===== config.mk =====
export PLATFORM = ihp-sg13g2
export DESIGN_NAME = pending_encoder_8_3_flat
export DESIGN_NICKNAME = d
export VERILOG_FILES = /design/src/rtl/pending_encoder_8_3_if.sv /design/src/rtl/pending_encoder_8_3.sv /design/src/flat_wrapper.sv
export SDC_FILE = /design/constraint.sdc
export NUM_CORES = 1
export LEC_CHECK = 0
export BUFFER_PORTS_ARGS = -buffer_cell sg13g2_buf_2
export CORE_MARGIN = 20
export CORE_UTILIZATION = 54
export CTS_BUF_LIST = sg13g2_buf_2
export DETAILED_ROUTE_END_ITERATION = 7
export PLACE_DENSITY = 0.78
export SYNTH_ARGS = -nofsm -noshare
export SYNTH_HDL_FRONTEND = slang
export SYNTH_SLANG_ARGS = --single-unit

===== constraint.sdc =====
create_clock -name clk -period 1.1 [get_ports clk]
set_input_delay 0.11 -clock clk [delete_from_list [all_inputs] [get_ports clk]]
set_output_delay 0.11 -clock clk [all_outputs]
set_load 0.05 [all_outputs]

===== src/rtl/pending_encoder_8_3_if.sv =====
// Handshake bundle for the sequential 8:3 pending encoder:
// request load side plus the code valid/ready stream.
interface pending_encoder_8_3_if #(
  parameter int N_IN   = 8,
  parameter int CODE_W = 3
);
  logic [N_IN-1:0]   d_in;
  logic              load;
  logic              load_ready;
  logic [CODE_W-1:0] code_out;
  logic              code_valid;
  logic              code_ready;
  logic              done;
  logic [CODE_W:0]   count;

  modport master (
    output d_in,
    output load,
    output code_ready,
    input  load_ready,
    input  code_out,
    input  code_valid,
    input  done,
    input  count
  );

  modport slave (
    input  d_in,
    input  load,
    input  code_ready,
    output load_ready,
    output code_out,
    output code_valid,
    output done,
    output count
  );
endinterface


===== src/rtl/pending_encoder_8_3.sv =====
// Sequential 8:3 priority encoder draining a multi-hot word as indices.
// Define PENC_ROUND_ROBIN_EN for rotating-pointer search order.
module pending_encoder_8_3 #(
  parameter int N_IN   = 8,
  parameter int CODE_W = 3
) (
  input  logic                  clk,
  input  logic                  rst_n,
  pending_encoder_8_3_if.slave  bus
);

  typedef enum logic {
    S_IDLE,
    S_DRAIN
  } state_t;

  state_t            r_state;
  state_t            w_state_nxt;
  logic [N_IN-1:0]   r_pending;
  logic [N_IN-1:0]   w_pend_nxt;
  logic [CODE_W:0]   r_count;
  logic [CODE_W:0]   w_count_nxt;
  logic [CODE_W-1:0] r_code;
  logic [CODE_W-1:0] w_code_nxt;
  logic              r_done;
  logic              w_done_nxt;
  logic              w_xfer;
  logic              w_last;
  logic [CODE_W-1:0] w_start_ld;
  logic [CODE_W-1:0] w_start_dr;

  // First set bit found searching downward from start, wrapping.
  function automatic logic [CODE_W-1:0] f_sel(
    input logic [N_IN-1:0]   v,
    input logic [CODE_W-1:0] start
  );
    logic [CODE_W-1:0] idx;
    logic              found;
    f_sel = '0;
    found = 1'b0;
    for (int k = 0; k < N_IN; k++) begin
      idx = start - CODE_W'(k);
      if (!found && v[idx]) begin
        f_sel = idx;
        found = 1'b1;
      end
    end
  endfunction

  function automatic logic [CODE_W:0] f_pop(
    input logic [N_IN-1:0] v
  );
    f_pop = '0;
    for (int i = 0; i < N_IN; i++) begin
      f_pop = f_pop + {{CODE_W{1'b0}}, v[i]};
    end
  endfunction

  assign w_xfer = (r_state == S_DRAIN)
                & bus.code_ready;
  assign w_last = (r_count == (CODE_W+1)'(1));

`ifdef PENC_ROUND_ROBIN_EN
  logic [CODE_W-1:0] r_ptr;
  logic [CODE_W-1:0] w_ptr_nxt;

  assign w_ptr_nxt  = w_xfer
                    ? r_code - CODE_W'(1)
                    : r_ptr;
  assign w_start_ld = r_ptr;
  assign w_start_dr = w_ptr_nxt;

  always_ff @(posedge clk or negedge rst_n) begin
    if (!rst_n) begin
      r_ptr <= '1;
    end else begin
      r_ptr <= w_ptr_nxt;
    end
  end
`else
  assign w_start_ld = '1;
  assign w_start_dr = '1;
`endif

  always_ff @(posedge clk or negedge rst_n) begin
    if (!rst_n) begin
      r_state <= S_IDLE;
    end else begin
      r_state <= w_state_nxt;
    end
  end

  always_comb begin
    w_state_nxt = r_state;
    unique case (r_state)
      S_IDLE: begin
        if (bus.load && (|bus.d_in)) begin
          w_state_nxt = S_DRAIN;
        end
      end
      S_DRAIN: begin
        if (w_xfer && w_last) begin
          w_state_nxt = S_IDLE;
        end
      end
      default: w_state_nxt = S_IDLE;
    endcase
  end

  always_comb begin
    w_pend_nxt  = r_pending;
    w_count_nxt = r_count;
    w_code_nxt  = r_code;
    w_done_nxt  = 1'b0;
    unique case (r_state)
      S_IDLE: begin
        if (bus.load) begin
          if (|bus.d_in) begin
            w_pend_nxt  = bus.d_in;
            w_count_nxt = f_pop(bus.d_in);
            w_code_nxt  = f_sel(bus.d_in,
                                w_start_ld);
          end else begin
            w_done_nxt  = 1'b1;
          end
        end
      end
      S_DRAIN: begin
        if (w_xfer) begin
          w_pend_nxt  = r_pending
                      & ~(N_IN'(1) << r_code);
          w_count_nxt = r_count
                      - (CODE_W+1)'(1);
          // Park code at 0 once the word is empty.
          w_code_nxt  = w_last
                      ? '0
                      : f_sel(w_pend_nxt,
                              w_start_dr);
          w_done_nxt  = w_last;
        end
      end
      default: begin
        w_pend_nxt  = '0;
        w_count_nxt = '0;
        w_code_nxt  = '0;
      end
    endcase
  end

  always_ff @(posedge clk or negedge rst_n) begin
    if (!rst_n) begin
      r_pending <= '0;
      r_count   <= '0;
      r_code    <= '0;
      r_done    <= 1'b0;
    end else begin
      r_pending <= w_pend_nxt;
      r_count   <= w_count_nxt;
      r_code    <= w_code_nxt;
      r_done    <= w_done_nxt;
    end
  end

  assign bus.load_ready = (r_state == S_IDLE);
  assign bus.code_valid = (r_state == S_DRAIN);
  assign bus.code_out   = r_code;
  assign bus.done       = r_done;
  assign bus.count      = r_count;

endmodule


===== src/flat_wrapper.sv =====
// flat-port wrapper written by rule: the top's interface ports become plain ports
module pending_encoder_8_3_flat 
#(
  parameter int N_IN   = 8,
  parameter int CODE_W = 3
)
  (clk, rst_n, bus_d_in, bus_load, bus_code_ready, bus_load_ready, bus_code_out, bus_code_valid, bus_done, bus_count);
  pending_encoder_8_3_if #(.N_IN(N_IN), .CODE_W(CODE_W)) bus_i ();
  input  logic clk;
  input  logic rst_n;
  input wire logic [$bits(bus_i.d_in)-1:0] bus_d_in;
  input wire logic [$bits(bus_i.load)-1:0] bus_load;
  input wire logic [$bits(bus_i.code_ready)-1:0] bus_code_ready;
  output wire logic [$bits(bus_i.load_ready)-1:0] bus_load_ready;
  output wire logic [$bits(bus_i.code_out)-1:0] bus_code_out;
  output wire logic [$bits(bus_i.code_valid)-1:0] bus_code_valid;
  output wire logic [$bits(bus_i.done)-1:0] bus_done;
  output wire logic [$bits(bus_i.count)-1:0] bus_count;
  assign bus_i.d_in = bus_d_in;
  assign bus_i.load = bus_load;
  assign bus_i.code_ready = bus_code_ready;
  assign bus_load_ready = bus_i.load_ready;
  assign bus_code_out = bus_i.code_out;
  assign bus_code_valid = bus_i.code_valid;
  assign bus_done = bus_i.done;
  assign bus_count = bus_i.count;
  pending_encoder_8_3 #(.N_IN(N_IN), .CODE_W(CODE_W)) u_core (.clk(clk), .rst_n(rst_n), .bus(bus_i));
endmodule

==> results of run 1 <==
synth_stat cells (all sizes together):
| cell type | instances |
|---|---|
| or2 | 4 |
| nor4 | 4 |
| or4 | 1 |
| and4 | 1 |
| nand3 | 4 |
| and2 | 8 |
| nor2 | 17 |
| buf | 8 |
| nor2b | 3 |
| nand2 | 17 |
| a221oi | 8 |
| dfrbpq | 16 |
| nor3 | 12 |
| a21oi | 13 |
| a22oi | 7 |
| xor2 | 2 |
| xnor2 | 6 |
| mux2 | 4 |
| inv | 17 |
| nand2b | 6 |
| o21ai | 20 |
| a21o | 3 |
final cells by class:
cell class	count	area (µm²)	share of cell area (%)
inverters	17	94.3	3.04
flip-flops and latches	16	789	25.5
multi-input cells	140	1450	46.7
clock buffers	8	72.6	2.34
repair buffers	72	697	22.5
layer usage:
layer	GRT usage [%]	vias to the layer above	routed length [µm]
Metal2	16.8	692	2830
Metal3	9.69	63	2150
Metal5	0	-	0
Metal1	-	784	-
Metal4	0.303	0	332
state kept, by name (all words and copies together) (netlist names):
register and cells:
u_core.bus.code_out 3, u_core.bus.count 4, u_core.bus.done 1, u_core.bus.code_valid 1
u_core.r_pending 7
per-stage QoR:
step	hold slack [ns]	setup slack [ns]	area [µm²]	setup TNS [ns]
floorplan	0.207	-0.0221	2490	-0.0409
global placement	0.311	-0.113	2850	-0.569
detailed placement	0.323	-0.180	2850	-1.08
CTS	0.125	-0.00400	2930	-0.00400
global route	0.131	-0.115	3100	-0.286
finish	0.129	-0.0190	3100	-0.0374
repair_timing:
action,4_1_cts,5_1_grt
gates resized for setup,0,18
setup endpoints to repair,2,11
pin swaps,1,13
setup buffers,1,4
worst max-delay path, stage by stage, from the launching register on:
cell and delay, ns:
dfrbpq_2 0.24, buf_2 0.12, inv_1 0.06, or2_1 0.12, and2_1 0.08, o21ai_1 0.10, o21ai_1 0.08, a221oi_1 0.17
a21oi_1 0.05
cells in the final DEF, fill, tap and decap left out, types with 2 or more instances in the layout:
master / instances
buf_1: 44
buf_2: 28
o21ai_1: 20
nor2_1: 16
inv_1: 16
nand2_1: 14
dfrbpq_1: 13
nor3_1: 11
a21oi_1: 8
and2_1: 8
a221oi_1: 8
a22oi_1: 7
nand2b_1: 6
xnor2_1: 6
a21oi_2: 5
nand3_1: 4
mux2_1: 4
or2_1: 4
buf_4: 4
nand2_2: 3
a21o_1: 3
dfrbpq_2: 3
nor2b_1: 2
nor4_2: 2
nor4_1: 2
xor2_1: 2
buf_16: 2
buf_8: 2
cell families after synthesis:
logic type	Yosys count	share of synthesized area (%)
and+or+nand+nor	77	27.8
AOI/OAI and AO/OA	51	22.0
muxes	4	2.95
buffers and inverters	25	10.6
xor gates and xnor gates	8	4.73
DFF	16	31.9
how the worst max path moves through the flow:
stage | from | end | slack, ns | cells after the start
global placement | bus_d_in[7] | u_core.bus.count[3]$_DFFE_PN0P_ | -0.11 | 8
CTS | u_core.bus.code_out[0]$_DFFE_PN0P_ | u_core.bus.code_out[1]$_DFFE_PN0P_ | -0.004 | 8
finish | u_core.bus.code_out[0]$_DFFE_PN0P_ | u_core.bus.code_out[1]$_DFFE_PN0P_ | -0.02 | 8
global route | u_core.bus.code_out[0]$_DFFE_PN0P_ | u_core.bus.code_out[0]$_DFFE_PN0P_ | -0.12 | 7
detailed placement | bus_d_in[4] | u_core.bus.count[3]$_DFFE_PN0P_ | -0.18 | 8
floorplan | u_core.bus.code_out[0]$_DFFE_PN0P_ | u_core.bus.code_out[0]$_DFFE_PN0P_ | -0.02 | 8
power groups by stage:
| stage | logic, µW | registers, µW | clock network (µW) |
|---|---|---|---|
| 2_1_floorplan | 683 | 1440 | 0 |
| 3_3_place_gp | 1130 | 1280 | 0 |
| 3_5_place_dp | 1150 | 1290 | 0 |
| 4_1_cts | 1180 | 1280 | 279 |
| 5_1_grt | 1380 | 1310 | 304 |
| 6_report | 1260 | 1280 | 276 |
==> results.txt, run 1 <==
root buffer cell -> buf_2
largest cells by area after synthesis -> dfrbpq_1 (32%), o21ai_1 (7.4%), a221oi_1 (4.7%)
Logic pwr share -> 44.7%
hold_buf cts -> 0
Rel. slew slack -> 90.7%
Sw Ratio -> 36.9%
Post-DRT Antenna Nets -> 0
clock latency on the worst-skew pair -> 0.18 ns
pins over their slew limit -> 0
layout cell share with drive strength beyond 1 -> 20.9%
Filler cells -> 223
via count -> 1539
wire length per cell -> 21.0 µm
vias in the first global route -> 1508
status -> finished with violations
post-synth design cell area -> 2460 µm²
first-pass GRT wire length -> 8260 µm
Period minus WS final -> 1.12 ns
Total Nets Final -> 264
total power -> 2810 µW
overall routing resource usage -> 6.46%
utilization after layout -> 71.8%
worst r2r dst -> u_core.bus.code_out[1]$_DFFE_PN0P_
RSZ-0062 raised after global routing -> true
via-per-instance ratio -> 6.08
fin crit share -> 102%
Initial Util -> 56.9%
largest net degree at the start of global routing -> 9
Synth Instances -> 181
Ports -> 22
global route overflow -> 0
placed instance count -> 241
Ys Warns -> 1
Post-DP HPWL -> 4080 µm
clock skew -> 0.00986 ns
Final setup viols -> 3
P_int -> 1770 µW
final hold vios -> 0
Netlist cell types -> 28
worst vdd ir -> 9130 µV
critical path required time -> 1.16 ns
Post-Syn Nets -> 193
Syn-to-layout area delta -> 26.2%
final cell count without fillers -> 253
LEAKAGE -> 0.0939 µW
Post-Route WL -> 5320 µm
area of the core -> 4320 µm²
TritonCTS Buffers -> 5
min-delay worst type -> in -> reg
CP Class -> reg -> reg
register area share after synthesis -> 31.9%
Worst Setup Start Kind -> register
Sequential Power Share -> 45.5%
clk buf depth -> 2
Tap Cells -> 0
critical hold path startpoint -> bus_load
final setup margin -> -0.0190 ns
maximum clock rate -> 894 MHz
Worst EP arrival -> 1.18 ns
Die ar. -> 11500 µm²
CTS tree -> done
Residual DRC -> 0
Worst-path clk slew -> 0.06 ns
max-fanout violation count -> 0
CP Max Fanout -> 7
Die H -> 107 µm
violated checks -> negative setup slack
Detailed Route Iter0 Violations -> 147
Reg2Reg Depth -> 8
Antenna diodes -> 0
clock network power share -> 9.8%
num rows -> 17
synthesized area per cell -> 13.6 µm²
Final Wtd Congestion -> 0.510
Yosys reg bits -> 16
Sink Count -> 16
port bufs -> 21
Switching Power -> 1040 µW
Worst-Margin Slew -> 0.232 ns
Setup crit end kind -> register
initial antenna violation count -> 0
Yosys top cell by area -> dfrbpq_1
H-tree levels -> 2
origin of the critical flop-to-flop path -> u_core.bus.code_out[0]$_DFFE_PN0P_
die width -> 107 µm
R2R Setup Slk -> -0.02 ns
Max Cap Viol -> 0
Power Density -> 907 nW/µm²
DRT Pass-1 Iters -> 4
Hold Path End -> u_core.bus.code_valid$_DFF_PN0_
Synth top area share -> 31.9%
hold path depth -> 3
(Power assumes the default switching activity.)
==> run 2, diff against run 1 <==
--- a/config.mk
+++ b/config.mk
@@ -7,10 +7,10 @@
 export LEC_CHECK = 0
 export BUFFER_PORTS_ARGS = -buffer_cell sg13g2_buf_2
 export CORE_MARGIN = 20
-export CORE_UTILIZATION = 54
+export CORE_UTILIZATION = 59
 export CTS_BUF_LIST = sg13g2_buf_2
 export DETAILED_ROUTE_END_ITERATION = 7
-export PLACE_DENSITY = 0.78
+export PLACE_DENSITY = 0.82
 export SYNTH_ARGS = -nofsm -noshare
 export SYNTH_HDL_FRONTEND = slang
 export SYNTH_SLANG_ARGS = --single-unit
==> constraint.sdc (replaced) <==
create_clock -name clk -period 1.25 [get_ports clk]
set_input_delay 0.125 -clock clk [delete_from_list [all_inputs] [get_ports clk]]
set_output_delay 0.125 -clock clk [all_outputs]
set_load 0.05 [all_outputs]
==> run 2 against run 1 <==
  * Hold slack got worse by 0.0055 ns
  * First-iteration DRC count decreased by 2.7%
  * Sequential share of layout area increased by 2.3 points
  * Sequential power decreased by 13%
  * The flow now finishes without violations
==> results.txt, run 2 (synthesis gave the netlist of run 1 again) <==
Final setup viols -> 0 (was 3)
clock skew -> 0.00933 ns (was 0.00986 ns)
Rel. slew slack -> 90.4% (was 90.7%)
most flop-heavy register -> u_core.r_pending (unchanged)
Final Wtd Congestion -> 0.546 (was 0.510)
port bufs -> 21 (unchanged)
layout cell share with drive strength beyond 1 -> 16.5% (was 20.9%)
Syn-to-layout area delta -> 15.3% (was 26.2%)
maximum clock rate -> 828 MHz
Worst EP arrival -> 1.28 ns (was 1.18 ns)
Worst Setup Start Kind -> input port (was register)
setup repair bufs after CTS -> 0 (was 1)
Ports -> 22 (unchanged)
final hold vios -> 0 (unchanged)
Worst-path clk slew -> 0.06 ns (about the same)
LEAKAGE -> 0.0786 µW (was 0.0939 µW)
min-delay worst type -> in -> async (was in -> reg)
DRT Pass-1 Iters -> 4 (unchanged)
vias in the first global route -> 1479 (was 1508)
die width -> 105 µm (was 107 µm)
via count -> 1512 (was 1539)
max reg flops -> 7 (unchanged)
Post-DP HPWL -> 4480 µm (was 4080 µm)
critical path required time -> 1.32 ns (was 1.16 ns)
Initial Util -> 63.2% (was 56.9%)
Setup crit end kind -> register (unchanged)
Tap Cells -> 0 (unchanged)
hold_buf cts -> 0 (unchanged)
global route overflow -> 0 (unchanged)
CP Max Fanout -> 6 (was 7)
final cell count without fillers -> 236 (was 253)
placed instance count -> 228 (was 241)
most frequent cells in the layout -> buf_1 (31), buf_2 (29), o21ai_1 (20) (was buf_1 (44), buf_2 (28), o21ai_1 (20))
Die ar. -> 10900 µm² (was 11500 µm²)
H-tree levels -> 2 (unchanged)
Worst-Margin Slew -> 0.240 ns (was 0.232 ns)
status -> finished, final reports clean (was finished with violations)
CTS tree -> done (unchanged)
Sink Count -> 16 (unchanged)
worst vdd ir -> 6320 µV (was 9130 µV)
clk buf depth -> 2 (unchanged)
num rows -> 16 (was 17)
Max Cap Viol -> 0 (unchanged)
initial antenna violation count -> 0 (unchanged)
pins over their slew limit -> 0 (unchanged)
placed cell areas -> 2760 µm² (was 2850 µm²)
Power Density -> 835 nW/µm² (was 907 nW/µm²)
fin crit share -> 96.7%
commonest non-fill, non-tap cell in the layout -> buf_1 (unchanged)
Post-Route WL -> 5300 µm (was 5320 µm)
root buffer cell -> buf_2 (unchanged)
max-fanout violation count -> 0 (unchanged)
RSZ-0062 raised after global routing -> false (was true)
area of the core -> 3890 µm² (was 4320 µm²)
WHS -> 0.123 ns (was 0.129 ns)
utilization after layout -> 72.8% (was 71.8%)
Die H -> 105 µm (was 107 µm)
CTS resizes -> 0 (unchanged)
Post-DRT Antenna Nets -> 0 (unchanged)
Antenna diodes -> 0 (unchanged)
overall routing resource usage -> 7.19% (was 6.46%)
via-per-instance ratio -> 6.41 (was 6.08)
Total Nets Final -> 247 (was 264)
wire length per cell -> 22.4 µm (was 21.0 µm)
Residual DRC -> 0 (unchanged)
Period minus WS final -> 1.21 ns
Detailed Route Iter0 Violations -> 143 (was 147)
CP Class -> in -> reg (was reg -> reg)
clock latency on the worst-skew pair -> 0.19 ns (was 0.18 ns)
largest net degree at the start of global routing -> 9 (unchanged)
TritonCTS Buffers -> 5 (unchanged)
first-pass GRT wire length -> 8680 µm (was 8260 µm)
finished layout cell area -> 2830 µm² (was 3100 µm²)
## run 2: cell types whose count changed in the layout (fill, tap and decap cells not counted), moves of 2 or more
cell | before | now
a21oi_1 | 8 | 11
a21oi_2 | 5 | 2
buf_1 | 44 | 31
buf_16 | 2 | 0
buf_4 | 4 | 2
dfrbpq_1 | 13 | 15
dfrbpq_2 | 3 | 1
nand2_1 | 14 | 16
nand2_2 | 3 | 1
## run 2: area by class of cell
class | count | area [µm²]
Clock buffer | 8 | 72.6
Fill cell | 207 | 1060
Inverter | 17 | 92.5
Multi-Input combinational cell | 140 | 1410
Sequential cell | 16 | 786
Timing Repair Buffer | 55 | 468
## run 2: routing by layer
layer / GRT usage, % / vias to the layer above / wire length, µm
Metal1: - / 754 / -
Metal2: 20.1 / 664 / 2700
Metal3: 9.48 / 94 / 2060
Metal4: 0.773 / 0 / 536
Metal5: 0 / - / 0
## run 2: final timing paths
check	start	endpoint	slack, ns	cells past startpoint
max in group asynchronous	rst_n	u_core.bus.code_out[2]$_DFFE_PN0P_	0.85	2
min in group clk	bus_load	u_core.bus.code_valid$_DFF_PN0_	0.14	3
max reg2reg	u_core.bus.code_out[1]$_DFFE_PN0P_	u_core.bus.code_out[0]$_DFFE_PN0P_	0.10	7
max	bus_d_in[0]	u_core.bus.count[3]$_DFFE_PN0P_	0.04	8
min reg2reg	u_core.r_pending[1]$_DFFE_PN0P_	u_core.r_pending[1]$_DFFE_PN0P_	0.33	2
min	rst_n	u_core.r_pending[3]$_DFFE_PN0P_	0.12	1
## run 2: metrics by stage
stage	setup TNS, ns	worst slack [ns]	total power (µW)
4_1_cts	0	0.0905	2370
3_5_place_dp	-0.218	-0.113	2130
6_report	0	0.0417	2370
3_3_place_gp	0	0.0109	2080
5_1_grt	0	0.0197	2510
2_1_floorplan	0	0.0445	1830
## run 2: where the power goes
group | switching (µW) | internal, µW
Combinational | 597 | 402
Clock | 119 | 125
Sequential | 162 | 962
## run 2: worst max-delay path, stage by stage
cell,delay [ns]
buf_2,0.09
o21ai_1,0.19
a21oi_1,0.12
a221oi_1,0.18
a21oi_2,0.13
nor4_2,0.18
and4_1,0.20
nand2b_1,0.07
==> run 3, diff against run 2 <==
--- a/config.mk
+++ b/config.mk
@@ -11,6 +11,7 @@
 export CTS_BUF_LIST = sg13g2_buf_2
 export DETAILED_ROUTE_END_ITERATION = 7
 export PLACE_DENSITY = 0.82
+export SETUP_SLACK_MARGIN = 0.05
 export SYNTH_ARGS = -nofsm -noshare
 export SYNTH_HDL_FRONTEND = slang
 export SYNTH_SLANG_ARGS = --single-unit
==> run 3 against run 2 <==
  * Fmax is 6.3% higher
  * Die area stayed put
  * Total power is 0.40% higher
  * Via count is 0.20% higher
  * Worst setup slack better by 0.072 ns
  * Cell count stayed put
  * Clock power is 3% higher
  * Cell area is 0.19% lower
  * Combinational power is 0.6% lower
  * Sequential cell count stayed put
  * Count of clock-buffer cells in the layout stayed put
  * Utilization is 0.14 points lower
  * Critical endpoint unchanged
  * Largest cell class unchanged
==> results.txt, run 3 (synthesis gave the netlist of run 1 again) <==
status -> finished, final reports clean (unchanged)
Residual DRC -> 0 (unchanged)
Setup crit end kind -> register (unchanged)
max reg flops -> 7 (unchanged)
Reg2Reg Depth -> 7 (unchanged)
fin crit share -> 90.9% (was 96.7%)
via count -> 1515 (was 1512)
wire length per cell -> 22.3 µm (was 22.4 µm)
clock latency on the worst-skew pair -> 0.19 ns (about the same)
Initial Util -> 63.2% (unchanged)
area of the core -> 3890 µm² (unchanged)
RSZ-0062 raised after global routing -> true (was false)
most frequent cells in the layout -> buf_2 (31), buf_1 (31), o21ai_1 (20) (was buf_1 (31), buf_2 (29), o21ai_1 (20))
DRT Pass-1 Iters -> 4 (unchanged)
CTS tree -> done (unchanged)
origin of the critical flop-to-flop path -> u_core.bus.code_out[0]$_DFFE_PN0P_ (was u_core.bus.code_out[1]$_DFFE_PN0P_)
first-pass GRT wire length -> 8510 µm (was 8680 µm)
die width -> 105 µm (unchanged)
overall routing resource usage -> 7.08% (was 7.19%)
multi-input logic area -> 1420 µm² (was 1410 µm²)
Sink Count -> 16 (unchanged)
port bufs -> 21 (unchanged)
Worst-path clk slew -> 0.06 ns (about the same)
utilization after layout -> 72.7% (was 72.8%)
Sum Neg Setup Slack -> 0 ns (unchanged)
num rows -> 16 (unchanged)
pins over their slew limit -> 0 (unchanged)
Rel. slew slack -> 91.2% (was 90.4%)
vias in the first global route -> 1428 (was 1479)
root buffer cell -> buf_2 (unchanged)
Filler cells -> 204 (was 207)
Antenna diodes -> 0 (unchanged)
Post-DRT Antenna Nets -> 0 (unchanged)
Max Cap Viol -> 0 (unchanged)
initial antenna violation count -> 0 (unchanged)
Metal3 wire length -> 2080 µm (was 2060 µm)
worst r2r dst -> u_core.bus.code_out[0]$_DFFE_PN0P_ (unchanged)
largest net degree at the start of global routing -> 9 (unchanged)
Die ar. -> 10900 µm² (unchanged)
Tap Cells -> 0 (unchanged)
global route overflow -> 0 (unchanged)
Die H -> 105 µm (unchanged)
Final setup viols -> 0 (unchanged)
CP Max Fanout -> 8 (was 6)
register area -> 789 µm² (was 786 µm²)
H-tree levels -> 2 (unchanged)
critical path required time -> 1.33 ns (was 1.32 ns)
Period minus WS final -> 1.14 ns (was 1.21 ns)
Worst EP arrival -> 1.21 ns (was 1.28 ns)
most flop-heavy register -> u_core.r_pending (unchanged)
maximum clock rate -> 880 MHz (was 828 MHz)
Power Density -> 840 nW/µm² (was 835 nW/µm²)
clock skew -> 0.00648 ns (was 0.00933 ns)
max-fanout violation count -> 0 (unchanged)
Ports -> 22 (unchanged)
Final Wtd Congestion -> 0.514 (was 0.546)
total power -> 2380 µW (was 2370 µW)
finished layout cell area -> 2830 µm² (about the same)
layout cell share with drive strength beyond 1 -> 17.8% (was 16.5%)
Post-Route WL -> 5270 µm (was 5300 µm)
final hold vios -> 0 (unchanged)
Detailed Route Iter0 Violations -> 136 (was 143)
R2R Setup Slk -> 0.12 ns (was 0.10 ns)
Worst Setup Start Kind -> input port (unchanged)
WL Metal4 -> 337 µm (was 536 µm)
Metal2 WL -> 2850 µm (was 2700 µm)
via-per-instance ratio -> 6.42 (was 6.41)
Post-DP HPWL -> 4220 µm (was 4480 µm)
min-delay worst type -> in -> async (unchanged)
LEAKAGE -> 0.0785 µW (was 0.0786 µW)
worst vdd ir -> 8480 µV (was 6320 µV)
clk buf depth -> 2 (unchanged)
CP Class -> in -> reg (unchanged)
Worst-Margin Slew -> 0.222 ns (was 0.240 ns)
placed cell areas -> 2740 µm² (was 2760 µm²)
Total Nets Final -> 247 (unchanged)
Syn-to-layout area delta -> 15.1% (was 15.3%)
TritonCTS Buffers -> 5 (unchanged)
-- run 3: final cells by class --
type / count / share of cell area, %
Multi-Input combinational cell: 140 / 50.4
Sequential cell: 16 / 27.9
Timing Repair Buffer: 55 / 15.9
Inverter: 17 / 3.27
Clock buffer: 8 / 2.57
-- run 3: report_power, final --
group | total (µW) | switching, µW | internal [µW]
Combinational | 993 | 593 | 400
Sequential | 1130 | 162 | 968
Clock | 252 | 128 | 125
Total | 2380 | 883 | 1490
-- run 3: how the worst max path moves through the flow --
stage	startpoint	endpoint	slack, ns	cells after the start
2_1_floorplan	u_core.bus.code_out[0]$_DFFE_PN0P_	u_core.bus.code_out[0]$_DFFE_PN0P_	0.06	8
3_3_place_gp	bus_d_in[7]	u_core.bus.count[3]$_DFFE_PN0P_	-0.007	9
3_5_place_dp	bus_d_in[7]	u_core.bus.count[3]$_DFFE_PN0P_	-0.07	9
4_1_cts	u_core.bus.code_out[1]$_DFFE_PN0P_	u_core.bus.code_out[0]$_DFFE_PN0P_	0.11	7
5_1_grt	u_core.bus.code_out[0]$_DFFE_PN0P_	u_core.bus.code_out[0]$_DFFE_PN0P_	0.04	7
6_report	bus_d_in[7]	u_core.bus.count[3]$_DFFE_PN0P_	0.11	9
-- run 3: routing by layer --
metal | global-route usage [%] | share of wire [%] | vias to the layer above
Metal1 | - | - | 754
Metal2 | 20.0 | 54 | 693
Metal3 | 9.48 | 39 | 68
Metal4 | 0.364 | 6.4 | 0
Metal5 | 0 | 0 | -
-- run 3: worst max-delay path: stages --
cell and delay (ns):
buf_2 0.10, buf_2 0.10, nor2_2 0.06, nor3_1 0.05, or4_1 0.21, a21o_1 0.14, nor4_2 0.15, and4_1 0.20
nand2b_1 0.07
-- run 3: stage by stage --
| stage | instances | worst slack (ns) | hold WS [ns] |
|---|---|---|---|
| floorplan | 181 | 0.0582 | 0.222 |
| global placement | 228 | -0.00745 | 0.310 |
| finish | 236 | 0.114 | 0.123 |
| CTS | 236 | 0.108 | 0.115 |
| global route | 236 | 0.0382 | 0.100 |
| detailed placement | 228 | -0.0730 | 0.313 |
-- run 3: what timing repair did --
item | 4_1_cts | 5_1_grt
hold buffers | 0 | 0
gates resized for setup | 0 | 3
endpoints found under the setup margin | 0 | 6
setup buffers | 0 | 0
